$ cat src/rtl/adc_spi_sampler.sv
// SPI master for an 8-channel 12-bit ADC: periodic 16-SCLK frames, tracking the
// one-frame address-to-data pipeline and tagging each returned sample with its channel.
module adc_spi_sampler #(
    parameter int unsigned CLK_DIV    = 4,
    parameter int unsigned SAMPLE_DIV = 200
) (
    input  logic        clk,
    input  logic        resetn,
    input  logic [2:0]  channel_addr,
    input  logic        enable,
    input  logic        spi_miso,
    output logic        spi_cs_n,
    output logic        spi_sclk,
    output logic        spi_mosi,
    output logic [11:0] sample_data,
    output logic [2:0]  sample_channel,
    output logic        sample_valid,
    output logic        busy
);

    localparam int unsigned PH_W = (CLK_DIV > 1) ? $clog2(CLK_DIV) : 1;
    localparam int unsigned TM_W = (SAMPLE_DIV > 1) ? $clog2(SAMPLE_DIV) : 1;
    localparam logic [PH_W-1:0] PH_LAST = PH_W'(CLK_DIV - 1);
    localparam logic [TM_W-1:0] TM_LAST = TM_W'(SAMPLE_DIV - 1);

    typedef enum logic [2:0] {IDLE, SETUP, SHIFT, HOLD, WAIT} state_t;

    state_t          state, state_d;
    logic [PH_W-1:0] ph, ph_d;
    logic [TM_W-1:0] timer, timer_d;
    logic [3:0]      bit_cnt, bit_cnt_d;
    logic            last_bit, last_bit_d;
    logic [15:0]     tx, tx_d;
    logic [11:0]     rx, rx_d;
    logic [2:0]      cur_ch, cur_ch_d;
    logic [2:0]      prev_ch, prev_ch_d;
    logic            first_frame, first_frame_d;
    logic            cs_n_d, sclk_d, mosi_d, busy_d, valid_d;
    logic [11:0]     data_d;
    logic [2:0]      chan_d;
    logic            start;
    logic [15:0]     tx_new;

    always_ff @(posedge clk) begin
        if (!resetn) begin
            state          <= IDLE;
            ph             <= '0;
            timer          <= '0;
            bit_cnt        <= '0;
            last_bit       <= 1'b0;
            tx             <= '0;
            rx             <= '0;
            cur_ch         <= '0;
            prev_ch        <= '0;
            first_frame    <= 1'b1;
            spi_cs_n       <= 1'b1;
            spi_sclk       <= 1'b1;
            spi_mosi       <= 1'b0;
            busy           <= 1'b0;
            sample_valid   <= 1'b0;
            sample_data    <= '0;
            sample_channel <= '0;
        end else begin
            state          <= state_d;
            ph             <= ph_d;
            timer          <= timer_d;
            bit_cnt        <= bit_cnt_d;
            last_bit       <= last_bit_d;
            tx             <= tx_d;
            rx             <= rx_d;
            cur_ch         <= cur_ch_d;
            prev_ch        <= prev_ch_d;
            first_frame    <= first_frame_d;
            spi_cs_n       <= cs_n_d;
            spi_sclk       <= sclk_d;
            spi_mosi       <= mosi_d;
            busy           <= busy_d;
            sample_valid   <= valid_d;
            sample_data    <= data_d;
            sample_channel <= chan_d;
        end
    end

    always_comb begin
        state_d       = state;
        ph_d          = ph;
        timer_d       = (timer != TM_LAST) ? timer + 1'b1 : timer;
        bit_cnt_d     = bit_cnt;
        last_bit_d    = last_bit;
        tx_d          = tx;
        rx_d          = rx;
        cur_ch_d      = cur_ch;
        prev_ch_d     = prev_ch;
        first_frame_d = first_frame;
        cs_n_d        = spi_cs_n;
        sclk_d        = spi_sclk;
        mosi_d        = spi_mosi;
        busy_d        = busy;
        valid_d       = 1'b0;
        data_d        = sample_data;
        chan_d        = sample_channel;
        start         = 1'b0;
        tx_new        = {2'b00, channel_addr, 11'b0};

        case (state)
            IDLE: begin
                timer_d = '0;
                if (enable) start = 1'b1;
            end
            SETUP: begin
                if (ph == PH_LAST) begin
                    ph_d       = '0;
                    sclk_d     = 1'b0;
                    mosi_d     = tx[15];
                    bit_cnt_d  = '0;
                    last_bit_d = 1'b0;
                    state_d    = SHIFT;
                end else begin
                    ph_d = ph + 1'b1;
                end
            end
            SHIFT: begin
                if (ph != PH_LAST) begin
                    ph_d = ph + 1'b1;
                end else begin
                    ph_d = '0;
                    if (!spi_sclk) begin
                        // Only the low 12 bits are kept; the ADC's leading zeros fall off the top.
                        sclk_d = 1'b1;
                        rx_d   = {rx[10:0], spi_miso};
                    end else if (last_bit) begin
                        state_d = HOLD;
                    end else begin
                        sclk_d     = 1'b0;
                        mosi_d     = tx[14];
                        tx_d       = {tx[14:0], 1'b0};
                        bit_cnt_d  = bit_cnt + 4'd1;
                        last_bit_d = (bit_cnt == 4'd14);
                    end
                end
            end
            HOLD: begin
                if (ph == PH_LAST) begin
                    ph_d          = '0;
                    cs_n_d        = 1'b1;
                    busy_d        = 1'b0;
                    mosi_d        = 1'b0;
                    // This frame's data belongs to the channel addressed in the previous frame.
                    if (!first_frame) begin
                        valid_d = 1'b1;
                        data_d  = rx;
                        chan_d  = prev_ch;
                    end
                    prev_ch_d     = cur_ch;
                    first_frame_d = 1'b0;
                    state_d       = WAIT;
                end else begin
                    ph_d = ph + 1'b1;
                end
            end
            WAIT: begin
                if (timer == TM_LAST) begin
                    if (enable) begin
                        start = 1'b1;
                    end else begin
                        timer_d = '0;
                        state_d = IDLE;
                    end
                end
            end
            default: state_d = IDLE;
        endcase

        if (start) begin
            cur_ch_d = channel_addr;
            tx_d     = tx_new;
            mosi_d   = tx_new[15];
            cs_n_d   = 1'b0;
            sclk_d   = 1'b1;
            busy_d   = 1'b1;
            timer_d  = '0;
            ph_d     = '0;
            state_d  = SETUP;
        end
    end

endmodule

$ cat config.mk
export PLATFORM = ihp-sg13g2
export DESIGN_NAME = adc_spi_sampler
export DESIGN_NICKNAME = d
export VERILOG_FILES = /design/src/rtl/adc_spi_sampler.sv
export SDC_FILE = /design/constraint.sdc
export NUM_CORES = 1
export LEC_CHECK = 0
export BUFFER_PORTS_ARGS = -buffer_cell sg13g2_buf_2
export CORE_ASPECT_RATIO = 0.6
export CORE_MARGIN = 24
export CORE_UTILIZATION = 35
export CTS_CLUSTER_DIAMETER = 150
export DETAILED_ROUTE_END_ITERATION = 8
export GPL_ROUTABILITY_DRIVEN = 0
export GPL_TIMING_DRIVEN = 0
export PLACE_DENSITY = 0.57
export SYNTH_ARGS = -nofsm -noshare
export SYNTH_HDL_FRONTEND = slang
export SYNTH_SLANG_ARGS = --single-unit
export TNS_END_PERCENT = 20
$ cat constraint.sdc
create_clock -name clk -period 1.5 [get_ports clk]
set_input_delay 0.225 -clock clk [delete_from_list [all_inputs] [get_ports clk]]
set_output_delay 0.225 -clock clk [all_outputs]
set_load 0.05 [all_outputs]
==> impl_metrics.tcl <==
set metrics [dict create \
    fin_crit_sh_pct 89.5 \
    relSlewSlack_pct 88.8 \
    antenna_found_initial 0 \
    path_max_fanout 8 \
    die_h_um 143 \
    cts_buffers 17 \
    overflow 0 \
    synth_seq_cells 62 \
    r2r-start "state[0]$_SDFFE_PN0P_" \
    min_path_type "in -> reg" \
    worst_ep_arrival_time_ns 1.52 \
    place.detailed.hpwl_mm 7.10 \
    yosys_warnings 1 \
    die_x_um 207 \
    ys_seq_area_share_pct 57.3 \
    vdd.ir_drop.worst_uv 24700 \
    dpl-instance-area_mm2 0.00606 \
    synth_area_leader_cell "dfrbpq_1" \
    min_path_cells 3 \
    wl_mm 9.16 \
    netlist.area_leader.share_pct 57.3 \
    drc 0 \
    ys.flop_type "dfrbpq_1" \
    crit_required_ns 1.67 \
    clkSinkCount 62 \
    violations "fanout limit" \
    clockRootBuffer "buf_8" \
    synthCells 289 \
    grt_setup_unrepaired "no" \
    min_period_ns 1.34 \
    setup_violations 0 \
    hold_viol_final 0 \
    netlist_area_mm2 0.00530 \
    wirelength_metal2_mm 4.25 \
    dp_cells 388 \
    antenna_cells 0 \
    power_density_mw_per_mm2 662 \
    slowest_delay_ns 0.24 \
    dieArea_mm2 0.0296 \
    num_vias 2189 \
    grt_pass1_vias 2397 \
    worstMarginPinSlew_ns 0.280 \
    grt_max_degree 17 \
    drt.antenna.violating_nets 0 \
    crit_path_start "state[0]$_SDFFE_PN0P_" \
    wl_metal4_um 39 \
    startpoint_type "flop" \
    synthToLayoutAreaGrowth_pct 30.3 \
    syn_avg_cell_area_um2 18.3 \
    stdcell_area_mm2 0.00691 \
    synthMostInstantiatedCell "dfrbpq_1" \
    p_leak_nw 499 \
    n_tap_cell 0 \
    viasPerCell 5.29 \
    cp-end-kind "flop" \
    gr-usage-all-layers_pct 4.56 \
    grt_pass1_wl_mm 14.8 \
    pin_count 27 \
    maxSlewViolCount 0 \
    drv_fanout 1 \
    ys_top_cells_by_count "dfrbpq_1, nand2_1, a21oi_1" \
    instances_no_fill 414 \
    path_clk_slew_ns 0.03 \
    fin_nets 421 \
    initial_core_util_pct 36.9 \
    fp-row-count 24 \
    maxCapViolations 0 \
    cts_buffer_depth 2 \
    status "finished, violations left" \
    clock_latency_ns 0.30 \
    cts_tree "built" \
    hp-start "channel_addr[2]" \
    crit_slowest_cell "nor3_2" \
    drive_gt1_share_pct 16.9 \
    wl_per_cell_um 22.1 \
    crit_chain "buf_4 > buf_2 > nand3b_1 > nor3_2 > mux2_1 > mux2_2 > and2_1" \
    ys_types 35 \
    ys_top_cells_by_area "dfrbpq_1, a21oi_1, nand2_1" \
    drtPass1Iterations 4 \
    core-area_mm2 0.0144 \
    maxClockFrequency_mhz 745 \
    setup_tns_ns 0 \
    critPathKind "reg -> reg" \
    worst_clock_skew_ns 0.0132 \
    h-tree-depth 4 \
    wl_metal3_mm 4.88 \
    cts_hold_buf 0 \
    io_buffers 25 \
    drtIter0Drc 148 \
    reg2regPathDepth 7 \
]
layout by cell type, fill, tap and decap left out, types with 2 or more instances in the layout:
cell type   n
mux2_1     14
or2_2       2
nand3_1     9
xor2_1      6
and2_1     18
buf_8       4
nor2_2      2
dfrbpq_1   62
nand2_1    37
a21o_1      3
buf_16     16
nand2b_2    2
xnor2_1     4
inv_1       8
tiehi      62
a221oi_1    2
nor2b_1     3
a21oi_1    32
buf_1      16
nand2b_1   22
nor3_1      4
nand3b_1    2
nor3_2      2
buf_4       4
buf_2      36
nand4_1     4
o21ai_1    13
nor2_1     17
repair_timing:
item,4_1_cts,5_1_grt
pin swaps,2,3
resized for setup,2,7
setup endpoints to repair,15,33
setup buffers,2,5
worst paths after layout:
path | to | slack, ns
min reg2reg | prev_ch[1]$_SDFFE_PN0P_ | 0.29
min | cur_ch[2]$_SDFFE_PN0P_ | 0.12
max | tx[13]$_SDFFE_PN0P_ | 0.16
max reg2reg | tx[13]$_SDFFE_PN0P_ | 0.16
flip-flops by register name (all words and copies together) (netlist names):
name            cells
last_bit            1
prev_ch             3
sample_channel      3
sample_valid        1
spi_cs_n            1
cur_ch              3
timer               8
state               3
sample_data        12
bit_cnt             4
rx                 12
tx                  5
spi_mosi            1
busy                1
spi_sclk            1
ph                  2
first_frame         1
per-layer routing:
metal   part of all wire (%)  GRT usage [%]  up-vias
Metal5                     0              0        -
Metal4                  0.43              0        0
Metal3                    53           8.71       11
Metal2                    46           9.56      968
Metal1                     -              -     1210
stage by stage:
step / setup WS, ns / hold WS (ns) / util (%) / power (mW)
detailed placement: -0.0848 / 0.288 / 42.2 / 2.39
floorplan: 0.288 / 0.269 / - / 2.35
global route: 0.0435 / 0.0931 / 48.1 / 4.70
global placement: 0.231 / 0.284 / 41.5 / 2.38
finish: 0.158 / 0.119 / 48.1 / 4.57
CTS: 0.0173 / 0.111 / 47.6 / 4.60
power by group:
group / internal, mW / switching (mW)
Clock: 1.60 / 0.604
Sequential: 2.25 / 0.00846
Combinational: 0.0391 / 0.0704
Total: 3.89 / 0.683
critical path, delay by kind of cell, from the launching register on:
family	cells	cell delay, ns
buffers and inverters	2	0.18
flip-flops	1	0.17
multiplexers	2	0.35
AND/OR/NAND/NOR	3	0.51
cell type report:
type,instances,area [um2]
Sequential cell,62,3040
Fill cell,871,7460
Buffer,14,178
Multi-Input combinational cell,206,2050
Clock buffer,17,749
Tie cell,62,450
Inverter,6,32.7
Clock inverter,2,10.9
Timing Repair Buffer,45,394
cell families (layout without fill, tap and decap cells):
family | count (synthesis) | count (layout) | synth area share, %
multiplexers | 15 | 15 | 5.17
flip-flops | 62 | 62 | 57.3
AO/OA/AOI/OAI | 52 | 52 | 9.45
AND/OR/NAND/NOR | 129 | 129 | 21.2
buffers and inverters | 20 | 84 | 3.97
other | 1 | 62 | 0.137
XOR/XNOR | 10 | 10 | 2.74
No activity file was read; power rests on OpenSTA's default activity.
